## config.mk

```make
export PLATFORM = asap7
export DESIGN_NAME = formal_clk_rst_gen_flat
export DESIGN_NICKNAME = d
export VERILOG_FILES = /design/src/rtl/formal_clk_rst_gen_if.sv /design/src/rtl/formal_clk_rst_gen.sv /design/src/flat_wrapper.sv
export SDC_FILE = /design/constraint.sdc
export NUM_CORES = 1
export LEC_CHECK = 0
export ABC_CLOCK_PERIOD_IN_PS = 580
export BUFFER_PORTS_ARGS = -buffer_cell BUFx2_ASAP7_75t_R
export CAP_MARGIN = 20
export CELL_PAD_IN_SITES_DETAIL_PLACEMENT = 1
export CELL_PAD_IN_SITES_GLOBAL_PLACEMENT = 1
export CORE_MARGIN = 0.5
export CORE_UTILIZATION = 47
export CORNER = WC
export DETAILED_ROUTE_END_ITERATION = 7
export GPL_ROUTABILITY_DRIVEN = 0
export HOLD_SLACK_MARGIN = 2.0
export PLACE_DENSITY_LB_ADDON = 0.2
export SYNTH_ARGS = -nofsm -noshare
export SYNTH_HDL_FRONTEND = slang
export SYNTH_SLANG_ARGS = --single-unit
```

## constraint.sdc

```tcl
# times in ps, capacitances in fF
create_clock -name top_clk -period 580 [get_ports top_clk]
set_input_delay 87 -clock top_clk [delete_from_list [all_inputs] [get_ports top_clk]]
set_output_delay 87 -clock top_clk [all_outputs]
set_load 0.5 [all_outputs]
```

## src/rtl/formal_clk_rst_gen_if.sv

```systemverilog
// Harness-side bundle for the clock/reset generator: gating and restart controls
// in, derived clocks, resets and strobes out.
interface formal_clk_rst_gen_if #(
  parameter int N_CH = 4
);
  logic [N_CH-1:0] gate_en;
  logic            restart;
  logic [N_CH-1:0] div_clk;
  logic [N_CH-1:0] div_rst;
  logic [N_CH-1:0] rise;
  logic            all_ready;

  modport master (
    output gate_en, restart,
    input  div_clk, div_rst, rise, all_ready
  );

  modport slave (
    input  gate_en, restart,
    output div_clk, div_rst, rise, all_ready
  );
endinterface

```

## src/rtl/formal_clk_rst_gen.sv

```systemverilog
// Derives N_CH gated, divided clocks from top_clk and releases each channel's
// reset on its own period boundary once a global hold has elapsed.
module formal_clk_rst_gen #(
  parameter int                     N_CH       = 4,
  parameter int                     CNT_W      = 32,
  parameter logic [N_CH*CNT_W-1:0]  PERIOD     = {32'd1002, 32'd100, 32'd50, 32'd20},
  parameter logic [N_CH*CNT_W-1:0]  HIGH       = {32'd501, 32'd50, 32'd25, 32'd10},
  parameter int unsigned            RST_CYCLES = 1002
) (
  input  logic                top_clk,
  input  logic                top_rst,
  formal_clk_rst_gen_if.slave bus
);

  localparam logic [CNT_W-1:0] ONE   = CNT_W'(1);
  localparam logic [CNT_W-1:0] RST_C = CNT_W'(RST_CYCLES);

  logic [CNT_W-1:0] last_c [N_CH];
  logic [CNT_W-1:0] high_c [N_CH];

  logic [CNT_W-1:0] cnt_q [N_CH];
  logic [CNT_W-1:0] cnt_d [N_CH];
  logic [N_CH-1:0]  gate_q, gate_d;
  logic [N_CH-1:0]  div_rst_q, div_rst_d;
  logic [CNT_W-1:0] rst_cnt_q, rst_cnt_d;
  logic [N_CH-1:0]  wrap_c;
  logic [N_CH-1:0]  div_clk_c, rise_c;
  logic             done;

  if ((64'(RST_CYCLES) >> CNT_W) != 64'd0) begin : g_bad_rst
    $error("RST_CYCLES does not fit in CNT_W bits");
  end

  for (genvar i = 0; i < N_CH; i++) begin : g_ch
    localparam logic [CNT_W-1:0] P_I = PERIOD[i*CNT_W +: CNT_W];
    localparam logic [CNT_W-1:0] H_I = HIGH[i*CNT_W +: CNT_W];

    if (P_I < CNT_W'(2)) begin : g_bad_period
      $error("channel %0d: PERIOD must be at least 2", i);
    end
    if (H_I == '0 || H_I >= P_I) begin : g_bad_high
      $error("channel %0d: HIGH must lie in 1..PERIOD-1", i);
    end

    assign last_c[i] = P_I - ONE;
    assign high_c[i] = H_I;
  end

  assign done = (rst_cnt_q == RST_C);

  // Next state: a restart is treated exactly like a wrap on every channel.
  always_comb begin
    cnt_d     = cnt_q;
    gate_d    = gate_q;
    div_rst_d = div_rst_q;
    wrap_c    = '0;
    rst_cnt_d = done ? rst_cnt_q : rst_cnt_q + ONE;
    for (int i = 0; i < N_CH; i++) begin
      wrap_c[i]    = bus.restart || (cnt_q[i] == last_c[i]);
      cnt_d[i]     = wrap_c[i] ? '0 : cnt_q[i] + ONE;
      gate_d[i]    = wrap_c[i] ? bus.gate_en[i] : gate_q[i];
      div_rst_d[i] = div_rst_q[i] & ~(done & wrap_c[i]);
    end
  end

  always_ff @(posedge top_clk or negedge top_rst) begin
    if (!top_rst) begin
      for (int i = 0; i < N_CH; i++) begin
        cnt_q[i] <= '0;
      end
      gate_q    <= '1;
      div_rst_q <= '1;
      rst_cnt_q <= '0;
    end else begin
      for (int i = 0; i < N_CH; i++) begin
        cnt_q[i] <= cnt_d[i];
      end
      gate_q    <= gate_d;
      div_rst_q <= div_rst_d;
      rst_cnt_q <= rst_cnt_d;
    end
  end

  // Outputs decode flops only, so gating can never chop a phase short.
  always_comb begin
    div_clk_c = '0;
    rise_c    = '0;
    for (int i = 0; i < N_CH; i++) begin
      div_clk_c[i] = gate_q[i] && (cnt_q[i] < high_c[i]);
      rise_c[i]    = gate_q[i] && (cnt_q[i] == '0);
    end
  end

  assign bus.div_clk   = div_clk_c;
  assign bus.rise      = rise_c;
  assign bus.div_rst   = div_rst_q;
  assign bus.all_ready = ~|div_rst_q;

endmodule

```

## src/flat_wrapper.sv

```systemverilog
// flat-port wrapper written by rule: the top's interface ports become plain ports
module formal_clk_rst_gen_flat 
#(
  parameter int                     N_CH       = 4,
  parameter int                     CNT_W      = 32,
  parameter logic [N_CH*CNT_W-1:0]  PERIOD     = {32'd1002, 32'd100, 32'd50, 32'd20},
  parameter logic [N_CH*CNT_W-1:0]  HIGH       = {32'd501, 32'd50, 32'd25, 32'd10},
  parameter int unsigned            RST_CYCLES = 1002
)
  (top_clk, top_rst, bus_gate_en, bus_restart, bus_div_clk, bus_div_rst, bus_rise, bus_all_ready);
  formal_clk_rst_gen_if #(.N_CH(N_CH)) bus_i ();
  input  logic top_clk;
  input  logic top_rst;
  input wire logic [$bits(bus_i.gate_en)-1:0] bus_gate_en;
  input wire logic [$bits(bus_i.restart)-1:0] bus_restart;
  output wire logic [$bits(bus_i.div_clk)-1:0] bus_div_clk;
  output wire logic [$bits(bus_i.div_rst)-1:0] bus_div_rst;
  output wire logic [$bits(bus_i.rise)-1:0] bus_rise;
  output wire logic [$bits(bus_i.all_ready)-1:0] bus_all_ready;
  assign bus_i.gate_en = bus_gate_en;
  assign bus_i.restart = bus_restart;
  assign bus_div_clk = bus_i.div_clk;
  assign bus_div_rst = bus_i.div_rst;
  assign bus_rise = bus_i.rise;
  assign bus_all_ready = bus_i.all_ready;
  formal_clk_rst_gen #(.N_CH(N_CH), .CNT_W(CNT_W), .PERIOD(PERIOD), .HIGH(HIGH), .RST_CYCLES(RST_CYCLES)) u_core (.top_clk(top_clk), .top_rst(top_rst), .bus(bus_i));
endmodule
```

==> results of run 1 <==
## power by group through the flow
| stage | Clock, mW | Combinational, mW | Sequential (mW) |
|---|---|---|---|
| detailed placement | 0 | 0.0320 | 0.161 |
| finish | 0.224 | 0.0333 | 0.157 |
| global route | 0.235 | 0.0357 | 0.157 |
| CTS | 0.227 | 0.0332 | 0.157 |
| global placement | 0 | 0.0317 | 0.161 |
| floorplan | 0 | 0.0208 | 0.161 |
## per-layer routing
metal  routed length, um  global-route usage, %  share of wire, %
M2                   987                   23.9                41
M3                  1260                   20.6                53
M4                   123                   1.68               5.1
M5                    32                   2.16               1.3
M6                     0                      0                 0
M7                     0                      0                 0
## how the worst max path moves through the flow
stage          slack [ps]  cells past startpoint                          endpoint
6_report              -34                      6                       bus_rise[2]
2_1_floorplan          16                      6  u_core.rst_cnt_q[20]$_DFFE_PN0N_
3_5_place_dp           35                      5  u_core.rst_cnt_q[20]$_DFFE_PN0N_
5_1_grt               -50                      6                       bus_rise[2]
3_3_place_gp           41                      5  u_core.rst_cnt_q[20]$_DFFE_PN0N_
4_1_cts               -37                      6                       bus_rise[2]
## layout make-up
| class | count | area share (%) |
|---|---|---|
| Tap cell | 120 | 2.35 |
| Tie cell | 168 | 4.93 |
| Sequential cell | 168 | 42.8 |
| Timing Repair Buffer | 134 | 6.81 |
| Clock inverter | 14 | 1.21 |
| Inverter | 22 | 0.646 |
| Multi-Input combinational cell | 563 | 38.9 |
| Clock buffer | 18 | 2.40 |
## kinds of logic (layout without fill, tap and decap cells)
kind of cell / count (synthesis) / in the layout
AND/OR/NAND/NOR: 434 / 434
flip-flops: 168 / 168
AO/OA/AOI/OAI: 85 / 85
buffers and inverters: 62 / 188
XOR/XNOR: 44 / 44
other: 1 / 168
## through the flow
| stage | cells | power (mW) |
|---|---|---|
| after floorplan | 961 | 0.182 |
| after global routing | 1207 | 0.428 |
| final | 1207 | 0.414 |
| after CTS | 1193 | 0.417 |
| after detailed placement | 1111 | 0.193 |
| after global placement | 1111 | 0.193 |
## worst register-to-register path: stages (launching register included)
cell	delay, ps
DFFASRHQNx1	99
BUFx2	48
OR4x1	65
OR5x1	128
OR3x1	89
XOR2x2	62
AND2x2	28
## flip-flops by register name, indices dropped and copies added, names as in the netlist
signal / flops
u_core.rst_cnt_q: 32
u_core.bus.div_rst: 4
u_core.cnt_q: 128
u_core.gate_q: 4
## cell usage after synthesis
cell type    instances
AND2x2              34
AND3x1             101
AND4x1              31
AND4x2               1
AND5x1              12
AO211x2              1
AO21x1               8
AO221x1              1
AO31x2               2
AOI211x1             1
AOI21x1             10
BUFx2               38
BUFx3                1
BUFx6f               1
DFFASRHQNx1        168
INVx1               22
NAND2x1             62
NOR2x1              16
NOR3x1               2
OA211x2             14
OA21x2               4
OAI21x1             44
OR2x2               35
OR2x4                2
OR3x1               68
OR4x1               44
OR4x2                3
OR5x1               22
OR5x2                1
TIEHIx1              1
XNOR2x2             10
XOR2x2              34
## what timing repair did
item / in CTS / in global routing
setup buffers: 45 / 14
gates resized for setup: 11 / 1
cloned: 0 / 0
pin swaps: 12 / 9
hold buffers: 5 / 0
endpoints found under the setup margin: 8 / 7
endpoints found under the hold margin: 65 / 0
==> impl_metrics.yaml, run 1 <==
outcome:
  status: "complete, but fails checks"
  violations: "negative setup slack"
global_routing:
  grt_start_max_net_pins: 72
  grt_pass1_wl_um: 3960
  gr-total-overflow: 0
  grt_use_total_pct: 9.86
  grt_pass1_vias: 8143
cells_and_area:
  multiInputGateArea_um2: 57.9
  antennaDiodeCount: 0
  area_growth_pct: 18.9
  layout_common_cells: "168 x DFFASRHQNx1, 168 x TIEHIx1, 123 x BUFx2"
  drive_above_1_share_pct: 28.5
  post-route-util_pct: 56.6
  fin_nets: 1081
  n_fill_cell: 1792
  seq_area_um2: 63.7
  stdcell_area_um2: 149
synth:
  synth-xor-area-share_pct: 5.64
  ys_top_cells_by_area: "DFFASRHQNx1 51%, AND3x1 7.1%, OR3x1 4.8%, XOR2x2 4.4%, NAND2x1 4.3%"
  netlist_instances: 794
  synth_warnings: 1
  synth_area_leader_cell: "DFFASRHQNx1"
  synth_top_area_share_pct: 50.9
  synth-compound-area-share_pct: 8.03
  syn_avg_cell_area_um2: 0.158
  synth_comb_area_leader: "simple AND/OR/NAND/NOR gates"
  mappedNetlistArea_um2: 125
  synth_cell_type_count: 32
  ys_ff_latch: 168
  synthSimpleGateAreaFrac_pct: 32.3
  ys_seq_area_share_pct: 50.9
  synth_fa_ha_area_share_pct: 0
floorplan:
  design.die.area_um2: 300
  num_rows: 60
  ioPinCount: 20
  die_y_um: 17.3
  die_w_um: 17.3
  start_util_pct: 47.6
  fp.coreArea_um2: 263
critical_path:
  cp_slowest_cell: "DFFASRHQNx1"
  cp_slowest_stage_delay_ps: 93
  cp.required_ps: 493
  r2r-start: "u_core.cnt_q[39]$_DFF_PN0_"
  path_delay_family: "simple AND/OR/NAND/NOR gates"
  r2r_slack_ps: 28
  r2r-end: "u_core.cnt_q[55]$_DFF_PN0_"
  crit_top_cell: "AND5x1"
  crit_buf_inv: 1
  critPathKind: "flop to output port"
  ff2ff_path_depth: 6
  critPathArrivalTime_ps: 527
  path_cells: "AND4x1 > AND5x1 > AND5x2 > AND3x1 > AND5x1 > BUFx3"
  path_max_fanout: 2
  end_kind: "output port"
  start_kind: "flop"
  crit_start: "u_core.cnt_q[39]$_DFF_PN0_"
route:
  drc: 0
  wl_um: 2410
  drt_first_pass_iters: 4
  post_drt_via_cell_ratio: 7.26
  detail-route-antenna-nets: 0
  first_iter_violations: 204
  vias: 8762
  wire_per_inst_um: 1.99
clocking:
  clockRootBuffer: "BUFx4"
  cts_made_buffers: 17
  clock_path_buffers: 2
  clock_latency_ps: 128
  clkSinkCount: 168
  cts_tree: "built"
  htree_levels: 4
  clkTransAtPathRegs_ps: 28
timing:
  fmax_mhz: 1630
  rsz0062_at_grt: "true"
  finalCritPeriodShare_pct: 106
  slew_viol_final: 0
  relSlewSlack_pct: 36.1
  setup_ws_ps: -34.4
  max_slew.worst_pin.slew_ps: 204
  skew_ps: 9.91
  finalSetupViolCount: 6
  tns_ps: -84.7
  fin_crit_ps: 614
  holdWs_ps: 4.65
  hold_viol: 0
power:
  switching_share_pct: 32.5
  powerDensity_nw_per_um2: 2780
  power_frac_comb_pct: 8.0
  clkPwrFrac_pct: 54.1
  netSwitchingPower_mw: 0.135
  intPower_mw: 0.278
  ir_drop_uv: 1460
  leakage_nw: 1600
  seq_power_share_pct: 37.9
place:
  io_buffers: 19
  hpwl_um: 1620
  placed_area_um2: 138
  dp_slack_ps: 35.3
run:
  drv_cap: 0
hold_path:
  min_path_type: "input pin to async pin"
No activity file was read; power rests on OpenSTA's default activity.
==> run 2: changes to the inputs <==
- ABC_AREA: not set -> 1
==> run 2 against run 1 <==
The run now ends clean. Total power grew 3.5%. Sequential power is essentially flat. Hold slack gained 10 ps. Largest power group unchanged. Highest routed layer unchanged.
==> impl_metrics.yaml, run 2 <==
floorplan:
  start_util_pct: 47.5
  die_w_um: 21.1
  fp.coreArea_um2: 400
  ioPinCount: 20
  die_y_um: 21.1
  design.die.area_um2: 445
  num_rows: 74
clocking:
  clock_latency_ps: 134
  htree_levels: 4
  cts_made_buffers: 17
  clkTransAtPathRegs_ps: 25
  clkSinkCount: 168
  clock_path_buffers: 2
  cts_tree: "built"
  clockRootBuffer: "BUFx4"
synth:
  synth_cell_type_count: 33
  syn_avg_cell_area_um2: 0.130
  netlist_instances: 1456
  synth_ff_type: "DFFASRHQNx1"
  synth_area_leader_cell: "DFFASRHQNx1"
  synth_most_common_cell: "NOR2x1"
  synthTopCellsByCount: "363 x NOR2x1, 313 x NAND2x1, 168 x DFFASRHQNx1"
  async_flop_share_pct: 100
  synth_top_area_share_pct: 33.5
  ys_top_cells_by_area: "DFFASRHQNx1 34%, NOR2x1 17%, NAND2x1 14%, AOI21x1 4.1%, NOR2x2 3.9%"
  synth_warnings: 1
  ys_seq_area_share_pct: 33.5
  ys_ff_latch: 168
  mappedNetlistArea_um2: 190
route:
  wl_m3_um: 1830
  wl_m4_um: 168
  wire_per_inst_um: 1.87
  detail-route-antenna-nets: 0
  wl_um: 3540
  vias: 12100
  first_iter_violations: 98
  top_layer_used: "M5"
  post_drt_via_cell_ratio: 6.38
  drc: 0
  wl_m2_um: 1500
  drt_first_pass_iters: 4
cells_and_area:
  fin_nets: 1737
  layout_common_cells: "363 x NOR2x1, 312 x NAND2x1, 168 x DFFASRHQNx1, 168 x TIEHIx1, 142 x INVx1"
  final_common_cell: "NOR2x1"
  area_growth_pct: 10.9
  top_register: "u_core.cnt_q"
  largest_reg_flops: 128
  antennaDiodeCount: 0
  drive_above_1_share_pct: 22.3
  n_fill_cell: 2878
  reg_top3: "u_core.cnt_q: 128 flops, u_core.rst_cnt_q: 32 flops"
  stdcell_area_um2: 211
timing:
  max_slew.worst_pin.slew_ps: 210
  holdWs_ps: 14.7
  slew_viol_final: 0
  hold_viol: 0
  fmax_mhz: 1810
  relSlewSlack_pct: 34.5
  fin_crit_ps: 552
  finalSetupViolCount: 0
  finalCritPeriodShare_pct: 95.1
  skew_ps: 8.47
critical_path:
  critPathArrivalTime_ps: 465
  r2r_slack_ps: 103
  end_kind: "output port"
  cp.required_ps: 493
  path_max_fanout: 4
  critPathKind: "flop to output port"
  start_kind: "flop"
global_routing:
  grt_pass1_vias: 11500
  grt_use_total_pct: 9.86
  grt_pass1_wl_um: 5670
  grt_start_max_net_pins: 48
  gr-total-overflow: 0
place:
  io_buffers: 19
  placed_area_um2: 199
  hpwl_um: 2640
hold_path:
  min_path_type: "input pin to async pin"
power:
  leakage_nw: 2180
  powerDensity_nw_per_um2: 2040
  ir_drop_uv: 1330
run:
  drv_cap: 0
outcome:
  status: "complete, no violations"
run 2: cell types whose count changed in the layout (fill, tap and decap cells not counted), moves of 30 or more:
cell,previous run,this run
OR3x1,68,5
NOR2x1,16,363
OR4x1,44,0
AND3x1,100,24
NAND2x1,62,312
NOR2x2,0,51
NAND2x2,0,31
OR2x2,35,5
INVx1,22,142
AOI21x1,10,66
run 2: path summary, 6_finish.rpt:
| kind | startpoint | endpoint | cells after the start |
|---|---|---|---|
| min reg2reg | u_core.bus.div_rst[1]$_DFF_PN1_ | u_core.bus.div_rst[1]$_DFF_PN1_ | 1 |
| min in group top_clk | bus_gate_en[1] | u_core.gate_q[1]$_DFFE_PN1P_ | 5 |
| max reg2reg | u_core.cnt_q[32]$_DFF_PN0_ | u_core.gate_q[2]$_DFFE_PN1P_ | 8 |
| min | top_rst | u_core.cnt_q[69]$_DFF_PN0_ | 3 |
| max in group asynchronous | top_rst | u_core.cnt_q[62]$_DFF_PN0_ | 4 |
| max | u_core.cnt_q[116]$_DFF_PN0_ | bus_div_clk[0] | 7 |
run 2: report_power, final:
part / leakage [nW] / internal (mW) / switching (mW) / total (mW)
clock: 98.9 / 0.124 / 0.106 / 0.230
combinational: 1760 / 0.0110 / 0.0283 / 0.0410
sequential: 316 / 0.155 / 0.00261 / 0.158
run 2: cell families after synthesis:
| group | share of synthesized area (%) |
|---|---|
| simple gates | 46.8 |
| buf+inv | 6.20 |
| flops | 33.5 |
| compound gates | 8.04 |
| xor+xnor | 5.40 |
| other cells | 0.0230 |
run 2: worst max-delay path, stage by stage, from the launching register on:
cell and delay [ps]:
DFFASRHQNx1 116, NAND2x1 36, NOR2x1 31, NAND2x1 25, NOR2x1 27, AND2x2 37
AND2x2 30, BUFx2 27
run 2: timing repair:
action	in CTS	in global routing
hold buffers	9	2
resized for setup	0	1
pin swaps	0	4
endpoints found under the setup margin	4	8
hold endpoints to repair	67	2
setup buffers	5	74
cloned	0	0
run 2: per-stage QoR:
stage	instances	power, mW	setup TNS, ps	util, %	setup slack, ps
after global placement	1769	0.201	0	49.7	108
after detailed placement	1769	0.201	0	49.7	104
final	1890	0.429	0	52.6	28.4
after CTS	1814	0.433	-0.728	51.2	-0.728
after global routing	1890	0.447	-10.6	52.6	-3.98
after floorplan	1623	0.193	0	-	173
run 2: cell type report:
type                            count  area, um^2  area share [%]
Clock buffer                       22        4.23            2.01
Clock inverter                      9       0.773           0.367
Inverter                          146        6.47            3.07
Multi-Input combinational cell   1106         115            54.4
Sequential cell                   168        63.7            30.2
Tap cell                          148        4.32            2.05
Tie cell                          168        7.35            3.49
Timing Repair Buffer              123        9.26            4.40
run 2: routing by layer:
| metal | vias to the layer above | global-route usage [%] |
|---|---|---|
| M4 | 33 | 2.56 |
| M2 | 6920 | 23.8 |
| M1 | 4807 | - |
| M6 | 0 | 0 |
| M7 | - | 0 |
| M3 | 300 | 20.1 |
| M5 | 0 | 1.68 |
==> run 3: changes to the inputs <==
- CELL_PAD_IN_SITES_DETAIL_PLACEMENT: 1 -> 0
- CORE_ASPECT_RATIO: not set -> 1.25
==> run 3 against run 2 <==
Critical path depth did not move. Non-clock buffer count fell by 74. Via count fell by 5.3%. Sequential power barely moved. First-iteration DRC count rose by 37%.
==> impl_metrics.yaml, run 3 (synthesis gave the netlist of run 2 again) <==
outcome:
  status: "complete, no violations"
timing:
  max_slew.worst_pin.slew_ps: 203
  skew_ps: 10.6
  slew_viol_final: 0
  fin_crit_ps: 562
  holdWs_ps: 8.31
  rsz0062_at_grt: "false"
  finalCritPeriodShare_pct: 96.9
  finalSetupViolCount: 0
  tns_ps: 0
  fmax_mhz: 1780
  hold_viol: 0
  relSlewSlack_pct: 36.6
critical_path:
  ff2ff_path_depth: 8
  end_kind: "output port"
  critPathArrivalTime_ps: 475
  critPathKind: "flop to output port"
  cp.required_ps: 493
  start_kind: "flop"
  r2r-start: "u_core.cnt_q[87]$_DFF_PN0_"
  path_max_fanout: 5
  r2r_slack_ps: 111
  r2r-end: "u_core.cnt_q[78]$_DFF_PN0_"
route:
  vias: 11400
  wl_um: 3320
  detail-route-antenna-nets: 0
  wire_per_inst_um: 1.81
  drt_first_pass_iters: 3
  first_iter_violations: 134
  post_drt_via_cell_ratio: 6.22
  drc: 0
place:
  io_buffers: 19
  placed_area_um2: 200
  placed_cells: 1787
  hpwl_um: 2590
cells_and_area:
  area_growth_pct: 10.0
  drive_above_1_share_pct: 18.8
  reg_top3: "u_core.cnt_q: 128 flops, u_core.rst_cnt_q: 32 flops"
  fin_nets: 1663
  largest_reg_flops: 128
  instances_no_fill: 1835
  antennaDiodeCount: 0
  stdcell_area_um2: 209
  layout_common_cells: "363 x NOR2x1, 313 x NAND2x1, 168 x DFFASRHQNx1, 168 x TIEHIx1, 142 x INVx1"
  final_common_cell: "NOR2x1"
  top_register: "u_core.cnt_q"
global_routing:
  grt_pass1_vias: 10900
  gr-total-overflow: 0
  grt_use_total_pct: 9.46
  grt_pass1_wl_um: 5420
  grt_start_max_net_pins: 77
power:
  powerDensity_nw_per_um2: 2400
  ir_drop_uv: 1990
  leakage_nw: 2110
floorplan:
  die_w_um: 19.0
  ioPinCount: 20
  num_rows: 83
  die_y_um: 23.5
  start_util_pct: 47.3
  design.die.area_um2: 446
  fp.coreArea_um2: 402
clocking:
  htree_levels: 4
  clock_latency_ps: 118
  clkTransAtPathRegs_ps: 21
  clock_path_buffers: 2
  cts_tree: "built"
  clockRootBuffer: "BUFx8"
  clkSinkCount: 168
  cts_made_buffers: 17
run:
  drv_cap: 0
hold_path:
  min_path_type: "input pin to async pin"
run 3: metrics by stage:
stage	power (mW)	util (%)	worst slack [ps]
2_1_floorplan	0.193	-	173
3_3_place_gp	0.201	49.7	112
3_5_place_dp	0.201	49.7	107
4_1_cts	0.508	51.8	9.14
5_1_grt	0.519	52.0	0.694
6_report	0.502	52.0	17.9
run 3: how the worst max path moves through the flow:
stage                                     from                          to  slack, ps  depth (start not counted)
floorplan            u_core.cnt_q[0]$_DFF_PN0_  u_core.cnt_q[13]$_DFF_PN0_        173                          6
global placement                   bus_restart  u_core.cnt_q[87]$_DFF_PN0_        112                          5
detailed placement                 bus_restart  u_core.cnt_q[83]$_DFF_PN0_        107                          5
CTS                 u_core.cnt_q[50]$_DFF_PN0_                 bus_rise[2]          9                          7
global route        u_core.cnt_q[56]$_DFF_PN0_                 bus_rise[2]        0.7                          7
finish              u_core.cnt_q[49]$_DFF_PN0_              bus_div_clk[2]         18                          7
run 3: worst max-delay path, cell delays in order, from the launching register on:
cell         delay, ps
DFFASRHQNx1        123
NAND2x1             40
NOR2x1              29
AND2x2              39
NAND2x1             27
OR3x1               42
NOR2x1              26
BUFx2               33
run 3: routing by layer:
layer | routed length (um) | vias up | share of wire (%) | global-route usage [%]
M4 | 117 | 24 | 3.5 | 1.68
M1 | - | 4659 | - | -
M7 | 0 | - | 0 | 0
M6 | 0 | 0 | 0 | 0
M5 | 34 | 0 | 1.0 | 1.62
M3 | 1840 | 247 | 56 | 21.1
M2 | 1320 | 6488 | 40 | 21.3
run 3: cell type report:
class	count	area (um^2)
Clock inverter	14	2.81
Tap cell	166	4.84
Sequential cell	168	63.7
Inverter	146	6.47
Tie cell	168	7.35
Clock buffer	18	5.48
Timing Repair Buffer	49	3.89
Multi-Input combinational cell	1106	114
Fill cell	2222	193
run 3: repair_timing:
action                                 in CTS  in global routing
resized for setup                           0                  0
endpoints found under the hold margin      26                  0
pin swaps                                   0                  0
setup endpoints to repair                   2                  1
setup buffers                               1                 10
hold buffers                                5                  0
run 3: report_power, final:
group / switching [mW] / total (mW) / internal (mW)
sequential: 0.00257 / 0.158 / 0.155
combinational: 0.0281 / 0.0404 / 0.0106
clock: 0.131 / 0.304 / 0.173
total: 0.162 / 0.502 / 0.339
